File: src/rtl/sdp_ram_fifo_ctrl.sv
// sdp_ram_fifo_ctrl: FIFO controller for an external simple dual-port RAM with a read-prefetch skid buffer
module sdp_ram_fifo_ctrl #(
  parameter int    DATA_WIDTH = 8,
  parameter int    ADDR_WIDTH = 9,
  parameter string OUTPUT_REG = "FALSE"
) (
  input  logic                  clk,
  input  logic                  rst_n,
  input  logic [DATA_WIDTH-1:0] s_data,
  input  logic                  s_valid,
  output logic                  s_ready,
  output logic [DATA_WIDTH-1:0] m_data,
  output logic                  m_valid,
  input  logic                  m_ready,
  output logic [DATA_WIDTH-1:0] ram_wdata,
  output logic [ADDR_WIDTH-1:0] ram_waddr,
  output logic                  ram_we,
  output logic [ADDR_WIDTH-1:0] ram_raddr,
  output logic                  ram_re,
  input  logic [DATA_WIDTH-1:0] ram_rdata,
  output logic [ADDR_WIDTH:0]   count,
  output logic                  full,
  output logic                  empty
);
  localparam int LAT = (OUTPUT_REG == "TRUE") ? 2 : 1;
  localparam int SD  = LAT + 1;
  localparam int SW  = $clog2(SD);
  localparam int CW  = ADDR_WIDTH + 1;

  logic                  en;
  logic [ADDR_WIDTH-1:0] wptr, rptr;
  logic [ADDR_WIDTH:0]   mem_cnt;
  logic [LAT:1]          inflight;
  logic [DATA_WIDTH-1:0] skid [SD];
  logic [SW-1:0]         head, tail;
  logic [1:0]            skid_cnt, inflight_cnt;
  logic [2:0]            pending;
  logic                  push, pop, cap;

  // handshakes, RAM port drive, and the prefetch issue decision that keeps skid+in-flight within LAT+1
  always_comb begin
    inflight_cnt = '0;
    for (int i = 1; i <= LAT; i++) inflight_cnt = inflight_cnt + 2'(inflight[i]);
    full      = count[ADDR_WIDTH];
    empty     = count == '0;
    s_ready   = en & ~full;
    push      = s_valid & s_ready;
    m_valid   = skid_cnt != '0;
    m_data    = skid[head];
    pop       = m_valid & m_ready;
    cap       = inflight[LAT];
    pending   = 3'(inflight_cnt) + 3'(skid_cnt) - 3'(pop);
    ram_re    = (mem_cnt != '0) & (pending < 3'(SD));
    ram_we    = push;
    ram_waddr = wptr;
    ram_wdata = s_data;
    ram_raddr = rptr;
  end

  // pointers, occupancy counters, read-latency tracking and the post-reset enable
  always_ff @(posedge clk or negedge rst_n)
    if (!rst_n) begin
      en       <= 1'b0;
      wptr     <= '0;
      rptr     <= '0;
      mem_cnt  <= '0;
      count    <= '0;
      inflight <= '0;
    end else begin
      en          <= 1'b1;
      wptr        <= push ? wptr + 1'b1 : wptr;
      rptr        <= ram_re ? rptr + 1'b1 : rptr;
      mem_cnt     <= mem_cnt + CW'(push) - CW'(ram_re);
      count       <= count + CW'(push) - CW'(pop);
      inflight[1] <= ram_re;
      for (int i = 2; i <= LAT; i++) inflight[i] <= inflight[i-1];
    end

  // skid buffer: RAM returns land at the tail, the head is presented downstream
  always_ff @(posedge clk or negedge rst_n)
    if (!rst_n) begin
      for (int i = 0; i < SD; i++) skid[i] <= '0;
      head     <= '0;
      tail     <= '0;
      skid_cnt <= '0;
    end else begin
      if (cap) skid[tail] <= ram_rdata;
      tail     <= cap ? (tail == SW'(SD - 1) ? '0 : tail + 1'b1) : tail;
      head     <= pop ? (head == SW'(SD - 1) ? '0 : head + 1'b1) : head;
      skid_cnt <= skid_cnt + 2'(cap) - 2'(pop);
    end
endmodule

File: config.mk
export PLATFORM = ihp-sg13g2
export DESIGN_NAME = sdp_ram_fifo_ctrl
export DESIGN_NICKNAME = d
export VERILOG_FILES = /design/src/rtl/sdp_ram_fifo_ctrl.sv
export SDC_FILE = /design/constraint.sdc
export NUM_CORES = 1
export LEC_CHECK = 0
export ABC_AREA = 1
export BUFFER_PORTS_ARGS = -buffer_cell sg13g2_buf_2
export CORE_MARGIN = 22
export CORE_UTILIZATION = 55
export DETAILED_ROUTE_END_ITERATION = 8
export PLACE_DENSITY_LB_ADDON = 0.05
export SLEW_MARGIN = 10
export SYNTH_ARGS = -nofsm -noshare
export SYNTH_HDL_FRONTEND = slang
export SYNTH_SLANG_ARGS = --single-unit
File: constraint.sdc
create_clock -name clk -period 1.8 [get_ports clk]
set_clock_uncertainty 0.05 [all_clocks]
set_input_delay 0.36 -clock clk [delete_from_list [all_inputs] [get_ports clk]]
set_output_delay 0.36 -clock clk [all_outputs]
set_load 0.05 [all_outputs]
==> summary.txt, run 1 <==
Outcome
  – Outcome: finished with violations
  – Failing checks: max-fanout violations

STA
  – Fin crit share: 96.2%
  – Fmax achieved: 578 MHz
  – Final setup viols: 0
  – Unrepaired setup endpoints after global routing: true
  – Max-fanout violation count: 1
  – Worst slew margin: 90.9%
  – Final number of hold-violating endpoints: 0
  – Hold_ws: 160 ps
  – Min Tclk post-route: 1730 ps
  – Worst-margin pin slew: 228 ps
  – Slew Limit Fails: 0

Synth
  – Fraction of the yosys area taken by sequential cells: 53.3%
  – Syn_area_per_cell: 16.9 um2
  – Post-Synthesis Cell Area: 0.00551 mm2
  – Most used DFF post-synth: dfrbpq_1
  – #FFs+latches synth: 60
  – Syn_nets: 346
  – Most frequent cell after synthesis: dfrbpq_1
  – Post-Synthesis Cells: 326
  – Area contributors post-synth: dfrbpq_1 53%, xnor2_1 8.2%, nand2_1 7.0%
  – Most frequent cells after synthesis: 60 x dfrbpq_1, 53 x nand2_1, 34 x inv_1
  – Synth warn: 1
  – Dominant cell type by area after synthesis: dfrbpq_1
  – Yosys top cell area share: 53.3%
  – Cell variety after synth: 24

Min path
  – Hold Path Class: input pin to flip-flop
  – Hold Startpoint: ram_rdata[2]

Place
  – Port Buffers: 53
  – Routability Congestion: 0.529
  – HPWL after detailed placement: 7130 um

Die
  – Initial Util: 56.2%
  – Height of the die: 144 um
  – Die W: 144 um
  – Area of the core: 0.00981 mm2
  – Die area: 0.0208 mm2
  – Tap cells: 0
  – Cell row count: 26
  – # IOs: 70

Critical path
  – CP Capture Type: output pin
  – WP data required: 1390 ps
  – CP Launch Type: flip-flop
  – CP arrival: 1320 ps
  – Critical Path Fanout Max: 6
  – FF-to-FF Start: skid_cnt[1]
  – Worst Setup SP: skid_cnt[1]
  – Setup CP Type: flip-flop to output pin

Global route
  – Initial antenna violation count: 0
  – Largest net degree at the start of global routing: 17
  – Total track usage: 6.32%
  – First-pass GRT wire length: 14600 um
  – Global route overflow: 0
  – Vias in the first global route: 2428

Drt
  – Routed length per instance: 21.0 um
  – First-pass DRT Iterations: 4
  – Detail Route Antenna Nets: 0
  – Via-per-instance ratio: 5.44
  – DRT iter0 DRCs: 113
  – DR DRC count: 0
  – Vias: 2404
  – WL final: 9260 um

Clocking
  – CTS tree: built
  – Worst-path clk slew: 30 ps
  – Skew-Pair Late Insertion Delay: 340 ps
  – CTS max path bufs: 2
  – CTS H-Tree Depth: 4
  – CTS sink cnt: 60
  – Total CTS buffers: 17
  – Root buf cell: buf_4

Layout
  – Ant diodes: 0
  – P&R area growth vs syn: 23.1%
  – Share of cells above drive strength 1: 24.2%
  – Fin nets: 449

Power and ir drop
  – Internal Power: 4.67 mW
  – VDD IR max: 15.5 mV
  – Net Sw Frac: 35.2%
  – Power consumption: 7.20 mW
  – Clock power frac: 15.9%
  – Flop pwr share: 42.8%
  – P_sw: 2.54 mW
  – Comb pwr share: 41.2%
  – Static Leak: 239 nW
  – Pwr/cell area: 1060 mW/mm2

Job
  – Max Cap Viol: 0
final timing paths:
kind	cells after the start	end	slack, ps
worst max-delay path	9	ram_re	70
worst min-delay path	3	skid[10]	160
worst max register to register	16	ram_raddr[8]	120
worst min register to register	1	ram_raddr[8]	230
max in group asynchronous	3	skid[11]	1040
min in group asynchronous	1	mem_cnt[5]	190
state kept, by name, summed over array words and instances (netlist names):
signal     count
en             1
mem_cnt       10
skid          16
count         10
tail           1
ram_raddr      9
cap            1
head           1
skid_cnt       2
ram_waddr      9
cells in the final DEF (no fill, tap or decap):
cell	n
buf_4	1
inv_4	1
a22oi_1	2
nor2b_2	6
buf_2	56
nand2b_1	5
nor2_2	2
nor3_1	2
nor4_1	3
nand2_2	19
and2_1	2
buf_8	17
tiehi	1
xnor2_1	31
buf_1	50
nor2b_1	4
dfrbpq_1	57
dfrbpq_2	3
nand3b_1	1
inv_1	37
xor2_1	24
nand4_1	3
a21oi_1	2
nor3_2	1
nor2_1	13
o21ai_1	28
nand3_1	18
nand2_1	44
mux2_1	8
inv_2	1
metrics by stage:
step | util (%) | area (um2) | TNS, ps | cells | worst slack [ps]
finish | 69.2 | 6790 | 0 | 442 | 68.7
CTS | 68.0 | 6670 | 0 | 432 | 8.89
global route | 69.2 | 6790 | -179 | 442 | -56.0
global placement | 62.8 | 6160 | -56.1 | 399 | -26.0
detailed placement | 62.8 | 6160 | -348 | 399 | -77.8
floorplan | - | 5530 | -38.7 | 326 | -35.7
layout make-up:
cell class / count / area, um2
clock buffer: 28 / 472
clock inverter: 4 / 21.8
fill: 455 / 3020
inverter: 35 / 198
multi-input combinational: 218 / 2330
sequential: 60 / 2940
tie: 1 / 7.26
timing repair buffer: 96 / 815
critical path: stages (launching register included):
cell and delay, ps:
dfrbpq_2 220, nor2_2 60, nor2b_2 110, nand2_2 80, nand2_2 50, nor2b_2 120
nand3_1 110, buf_2 120, inv_4 40, buf_8 90
routing by layer:
metal	vias up	wire (um)	GRT usage, %	share of wire (%)
Metal3	30	4110	9.68	44
Metal5	-	0	0	0
Metal1	1295	-	-	-
Metal4	0	221	0	2.4
Metal2	1079	4930	16.4	53
timing repair:
action | 4_1_cts | 5_1_grt
gates resized for setup | 2 | 11
pin swaps | 1 | 5
hold buffers | 0 | 0
setup endpoints to repair | 1 | 9
setup buffers | 1 | 10
power by group through the flow:
stage	Combinational, mW	Sequential, mW	Clock (mW)
after floorplan	1.80	3.39	0
after CTS	2.88	3.09	1.17
after global placement	2.80	3.09	0
final	2.97	3.08	1.15
after global routing	3.24	3.14	1.23
after detailed placement	2.85	3.10	0
kinds of logic (layout without fill, tap and decap cells):
| kind of cell | Yosys count | count (layout) | synth area share [%] |
|---|---|---|---|
| and+or+nand+nor | 123 | 123 | 19.1 |
| DFF | 60 | 60 | 53.3 |
| xor gates and xnor gates | 55 | 55 | 14.5 |
| buffers and inverters | 47 | 163 | 5.07 |
| AOI/OAI and AO/OA | 32 | 32 | 5.33 |
| muxes | 8 | 8 | 2.63 |
| other | 1 | 1 | 0.132 |
Power figures use the tool's default switching activity.
==> run 2: changes to the inputs <==
--- a/config.mk
+++ b/config.mk
@@ -11,6 +11,7 @@
 export CORE_UTILIZATION = 55
 export DETAILED_ROUTE_END_ITERATION = 8
 export PLACE_DENSITY_LB_ADDON = 0.05
+export RECOVER_POWER = 25
 export SLEW_MARGIN = 10
 export SYNTH_ARGS = -nofsm -noshare
 export SYNTH_HDL_FRONTEND = slang
==> summary.txt, run 2 (synthesized netlist as in run 1, its figures left out) <==
Outcome
  – Outcome: finished with violations (unchanged)
  – Failing checks: max-fanout violations (unchanged)

Clocking
  – Worst-path clk slew: 30 ps (about the same)
  – CTS tree: built (unchanged)
  – CTS max path bufs: 2 (unchanged)
  – CTS sink cnt: 60 (unchanged)
  – CTS H-Tree Depth: 4 (unchanged)
  – Root buf cell: buf_4 (unchanged)
  – Hold_buf cts: 0 (unchanged)
  – Skew-Pair Late Insertion Delay: 340 ps (about the same)
  – Total CTS buffers: 17 (unchanged)

Layout
  – Commonest non-fill, non-tap cells in the layout: 57 x dfrbpq_1, 53 x buf_1, 53 x buf_2 (was 57 x dfrbpq_1, 56 x buf_2, 50 x buf_1)
  – Ant diodes: 0 (unchanged)
  – Largest register by flop count: skid (unchanged)
  – Commonest non-fill, non-tap cell in the layout: dfrbpq_1 (unchanged)
  – P&R area growth vs syn: 23.0% (was 23.1%)
  – Regs by FF count: skid: 16 flops, count: 10 flops, mem_cnt: 10 flops (unchanged)
  – Share of cells above drive strength 1: 23.5% (was 24.2%)
  – Max reg flops: 16 (unchanged)
  – Final instance area: 0.00678 mm2 (was 0.00679 mm2)
  – Fin nets: 449 (unchanged)

Job
  – Max Cap Viol: 0 (unchanged)

Power and ir drop
  – Pwr/cell area: 1060 mW/mm2 (about the same)
  – VDD IR max: 15.5 mV (about the same)
  – Power consumption: 7.20 mW (about the same)
  – Static Leak: 239 nW (about the same)

Min path
  – Hold Path Class: input pin to flip-flop (unchanged)
  – Worst Hold Depth: 3 (unchanged)
  – Hold Startpoint: ram_rdata[2] (unchanged)
  – Hold worst-path end: skid[10] (unchanged)

Die
  – Height of the die: 144 um (unchanged)
  – Die area: 0.0208 mm2 (unchanged)
  – Cell row count: 26 (unchanged)
  – # IOs: 70 (unchanged)
  – Area of the core: 0.00981 mm2 (unchanged)
  – Die W: 144 um (unchanged)
  – Initial Util: 56.2% (unchanged)
  – Tap cells: 0 (unchanged)

Critical path
  – Crit Reg-Reg Endpoint: ram_raddr[8] (unchanged)
  – R2R Setup Slk: 120 ps (about the same)
  – R2r worst-path depth: 16 (unchanged)
  – WP data required: 1390 ps (about the same)
  – FF-to-FF Start: skid_cnt[1] (unchanged)
  – CP Capture Type: output pin (unchanged)
  – CP arrival: 1320 ps (about the same)
  – Setup CP Type: flip-flop to output pin (unchanged)
  – Critical Path Fanout Max: 6 (unchanged)
  – CP Launch Type: flip-flop (unchanged)

Place
  – Placed cell area: 0.00616 mm2 (unchanged)
  – Routability Congestion: 0.529 (unchanged)
  – Port Buffers: 53 (unchanged)
  – HPWL after detailed placement: 7130 um (unchanged)

Drt
  – Routed length per instance: 20.9 um (was 21.0 um)
  – DR DRC count: 0 (unchanged)
  – Via-per-instance ratio: 5.45 (was 5.44)
  – Vias: 2411 (was 2404)
  – First-pass DRT Iterations: 4 (unchanged)
  – DRT iter0 DRCs: 111 (was 113)
  – Detail Route Antenna Nets: 0 (unchanged)
  – WL final: 9260 um (about the same)

STA
  – Final setup viols: 0 (unchanged)
  – Min Tclk post-route: 1730 ps (about the same)
  – Worst-margin pin slew: 228 ps (about the same)
  – Unrepaired setup endpoints after global routing: true (unchanged)
  – Max-fanout violation count: 1 (unchanged)
  – Fin crit share: 96.2% (about the same)
  – Final number of hold-violating endpoints: 0 (unchanged)
  – TNS Setup: 0 ps (unchanged)
  – Slew Limit Fails: 0 (unchanged)
  – Worst slew margin: 90.9% (about the same)
  – Fmax achieved: 578 MHz (about the same)
  – Hold_ws: 160 ps (about the same)

Global route
  – Global route overflow: 0 (unchanged)
  – Total track usage: 6.32% (unchanged)
  – Metal3 usage: 9.68% (unchanged)
  – Vias in the first global route: 2428 (unchanged)
  – Gr busiest metal: Metal2 (unchanged)
  – Grt Metal4 use: 0% (unchanged)
  – Largest net degree at the start of global routing: 17 (unchanged)
  – Initial antenna violation count: 0 (unchanged)
  – Grt Metal2 use: 16.4% (unchanged)
  – First-pass GRT wire length: 14600 um (unchanged)
## run 2: worst max-delay path: stages (launching register included)
cell      delay [ps]
dfrbpq_2         220
nor2_2            60
nor2b_2          110
nand2_2           80
nand2_2           50
nor2b_2          120
nand3_1          110
buf_2            120
inv_4             40
buf_8             90
## run 2: area by class of cell
class	count	area, um2
clock buffer	28	472
clock inverter	4	21.8
fill	457	3030
inverter	35	198
multi-input combinational	218	2330
sequential	60	2940
tie	1	7.26
timing repair buffer	96	809
## run 2: metrics by stage
step / util [%] / setup WS, ps / cells
after global routing: 69.1 / -56.0 / 442
after CTS: 68.0 / 8.89 / 432
final: 69.1 / 68.6 / 442
after detailed placement: 62.8 / -77.8 / 399
after floorplan: - / -35.7 / 326
after global placement: 62.8 / -26.0 / 399
## run 2: how the worst max path moves through the flow
| stage | startpoint | end | slack, ps | cells past startpoint |
|---|---|---|---|---|
| CTS | skid_cnt[1] | mem_cnt[8] | 9 | 19 |
| detailed placement | m_ready | mem_cnt[8] | -80 | 18 |
| finish | skid_cnt[1] | ram_re | 70 | 9 |
| floorplan | m_ready | ram_raddr[8] | -40 | 14 |
| global route | skid_cnt[0] | mem_cnt[8] | -60 | 18 |
| global placement | m_ready | mem_cnt[8] | -30 | 17 |
## run 2: where the power goes
part / internal (mW) / switching (mW)
Clock: 0.745 / 0.404
Combinational: 1.20 / 1.77
Sequential: 2.72 / 0.365
## run 2: routing by layer
| layer | vias to the layer above | share of wire (%) | wire length, um |
|---|---|---|---|
| Metal1 | 1295 | - | - |
| Metal3 | 32 | 44 | 4110 |
| Metal2 | 1084 | 53 | 4910 |
| Metal5 | - | 0 | 0 |
| Metal4 | 0 | 2.5 | 233 |
## run 2: repair_timing
item,4_1_cts,5_1_grt
setup endpoints to repair,1,9
pin swaps,1,5
resized for setup,2,11
setup buffers,1,10
==> run 3: changes to the inputs <==
--- a/config.mk
+++ b/config.mk
@@ -12,6 +12,7 @@
 export DETAILED_ROUTE_END_ITERATION = 8
 export PLACE_DENSITY_LB_ADDON = 0.05
 export RECOVER_POWER = 25
+export SETUP_SLACK_MARGIN = 0.1
 export SLEW_MARGIN = 10
 export SYNTH_ARGS = -nofsm -noshare
 export SYNTH_HDL_FRONTEND = slang
==> constraint.sdc (replaced) <==
create_clock -name clk -period 1.85 [get_ports clk]
set_clock_uncertainty 0.05 [all_clocks]
set_input_delay 0.37 -clock clk [delete_from_list [all_inputs] [get_ports clk]]
set_output_delay 0.37 -clock clk [all_outputs]
set_load 0.05 [all_outputs]
==> summary.txt, run 3 (synthesized netlist as in run 1, its figures left out) <==
Layout
  – Fin nets: 456 (was 449)
  – Post-Layout Cell Count: 449 (was 442)
  – Regs by FF count: skid: 16 flops, count: 10 flops, mem_cnt: 10 flops (unchanged)
  – Largest register by flop count: skid (unchanged)
  – Commonest non-fill, non-tap cells in the layout: 57 x buf_1, 56 x buf_2, 55 x dfrbpq_1 (was 57 x dfrbpq_1, 53 x buf_1, 53 x buf_2)
  – Commonest non-fill, non-tap cell in the layout: buf_1 (was dfrbpq_1)
  – Final Util: 69.9% (was 69.1%)
  – Max reg flops: 16 (unchanged)
  – P&R area growth vs syn: 24.4% (was 23.0%)
  – Final instance area: 0.00686 mm2 (was 0.00678 mm2)
  – Ant diodes: 0 (unchanged)
  – Share of cells above drive strength 1: 25.4% (was 23.5%)

Global route
  – Largest net degree at the start of global routing: 17 (unchanged)
  – First-pass GRT wire length: 14200 um (was 14600 um)
  – Global route overflow: 0 (unchanged)
  – Vias in the first global route: 2375 (was 2428)
  – Total track usage: 6.10% (was 6.32%)
  – Initial antenna violation count: 0 (unchanged)

Clocking
  – Worst-path clk slew: 30 ps (about the same)
  – CTS H-Tree Depth: 4 (unchanged)
  – CTS sink cnt: 60 (unchanged)
  – CTS max path bufs: 2 (unchanged)
  – Skew-Pair Late Insertion Delay: 330 ps (was 340 ps)
  – Total CTS buffers: 17 (unchanged)
  – CTS tree: built (unchanged)
  – Root buf cell: buf_4 (unchanged)

STA
  – Max-fanout violation count: 1 (unchanged)
  – Final worst slack: 138 ps (was 68.6 ps)
  – Final setup viols: 0 (unchanged)
  – Final number of hold-violating endpoints: 0 (unchanged)
  – Fin crit share: 92.5%
  – Worst slew margin: 90.8% (was 90.9%)
  – Hold_ws: 177 ps (was 160 ps)
  – Fmax achieved: 584 MHz
  – Unrepaired setup endpoints after global routing: true (unchanged)
  – Min Tclk post-route: 1710 ps
  – Worst-margin pin slew: 230 ps (was 228 ps)
  – Slew Limit Fails: 0 (unchanged)

Drt
  – WL Metal3: 4060 um (was 4110 um)
  – WL final: 9500 um (was 9260 um)
  – DR DRC count: 0 (unchanged)
  – Via-per-instance ratio: 5.42 (was 5.45)
  – DRT iter0 DRCs: 79 (was 111)
  – Metal4 wire length: 194 um (was 233 um)
  – Routed length per instance: 21.2 um (was 20.9 um)
  – WL Metal2: 5240 um (was 4910 um)
  – Detail Route Antenna Nets: 0 (unchanged)
  – Vias: 2433 (was 2411)
  – First-pass DRT Iterations: 4 (unchanged)

Min path
  – Hold Startpoint: ram_rdata[2] (unchanged)
  – Hold Path Class: input pin to flip-flop (unchanged)
  – Worst Hold Depth: 3 (unchanged)
  – Hold worst-path end: skid[10] (unchanged)

Die
  – # IOs: 70 (unchanged)
  – Height of the die: 144 um (unchanged)
  – Initial Util: 56.2% (unchanged)
  – Die W: 144 um (unchanged)
  – Die area: 0.0208 mm2 (unchanged)
  – Cell row count: 26 (unchanged)
  – Tap cells: 0 (unchanged)
  – Area of the core: 0.00981 mm2 (unchanged)

Job
  – Max Cap Viol: 0 (unchanged)

Power and ir drop
  – Pwr/cell area: 1020 mW/mm2 (was 1060 mW/mm2)
  – VDD IR max: 9.45 mV (was 15.5 mV)
  – Static Leak: 225 nW (was 239 nW)

Place
  – Dpl cells: 388 (was 399)
  – Place WS: -47.8 ps (was -77.8 ps)
  – HPWL after detailed placement: 6930 um (was 7130 um)
  – Placed cell area: 0.00608 mm2 (was 0.00616 mm2)
  – Port Buffers: 53 (unchanged)
  – Routability Congestion: 0.532 (was 0.529)

Critical path
  – Crit Reg-Reg Endpoint: mem_cnt[9] (was ram_raddr[8])
  – R2r worst-path depth: 19 (was 16)
  – Setup CP Type: flip-flop to output pin (unchanged)
  – FF-to-FF Start: mem_cnt[5] (was skid_cnt[1])
  – WP data required: 1430 ps (was 1390 ps)
  – CP Capture Type: output pin (unchanged)
  – R2R Setup Slk: 150 ps (was 120 ps)
  – Critical Path Fanout Max: 4 (was 6)
  – CP arrival: 1290 ps (was 1320 ps)
  – CP Launch Type: flip-flop (unchanged)

Outcome
  – Outcome: finished with violations (unchanged)
  – Failing checks: max-fanout violations (unchanged)
==> run 3: power breakdown <==
part | internal (mW) | switching [mW]
sequential | 2.65 | 0.357
clock | 0.723 | 0.377
combinational | 1.18 | 1.75
==> run 3: through the flow <==
| stage | total power [mW] | TNS [ps] |
|---|---|---|
| 2_1_floorplan | 5.05 | 0 |
| 3_3_place_gp | 5.69 | 0 |
| 3_5_place_dp | 5.73 | -147 |
| 4_1_cts | 6.89 | 0 |
| 5_1_grt | 7.45 | -28.3 |
| 6_report | 7.03 | 0 |
==> run 3: how the worst max path moves through the flow <==
stage	from	to	depth (start not counted)
final	skid_cnt[1]	ram_re	10
after global routing	cap	mem_cnt[9]	17
after CTS	cap	mem_cnt[9]	17
after detailed placement	m_ready	mem_cnt[9]	17
after global placement	m_ready	ram_raddr[8]	15
after floorplan	m_ready	ram_raddr[8]	14
==> run 3: cell type report <==
| cell class | instances | area (um2) |
|---|---|---|
| clock buffers | 28 | 472 |
| clock inverters | 4 | 21.8 |
| fillers | 497 | 2950 |
| inverters | 35 | 201 |
| multi-input cells | 218 | 2350 |
| flip-flops and latches | 60 | 2950 |
| tie cells | 1 | 7.26 |
| repair buffers | 103 | 865 |
==> run 3: routing by layer <==
layer / vias up / global-route usage, % / share of wire [%]
Metal3: 37 / 9.80 / 43
Metal5: - / 0 / 0
Metal2: 1084 / 15.3 / 55
Metal1: 1312 / - / -
Metal4: 0 / 0 / 2.0
==> run 3: timing repair <==
item | 4_1_cts | 5_1_grt
setup buffers | 3 | 26
resized for setup | 4 | 20
setup endpoints to repair | 1 | 10
hold buffers | 0 | 0
pin swaps | 1 | 11
==> run 3: worst max-delay path, stage by stage (launching register included) <==
cell and delay (ps):
dfrbpq_2 190, nor2_2 60, nor2b_2 90, buf_1 100, nor2_2 30, nor3_2 140
nand2_2 70, nand3_1 60, buf_2 90, inv_4 40, buf_8 90
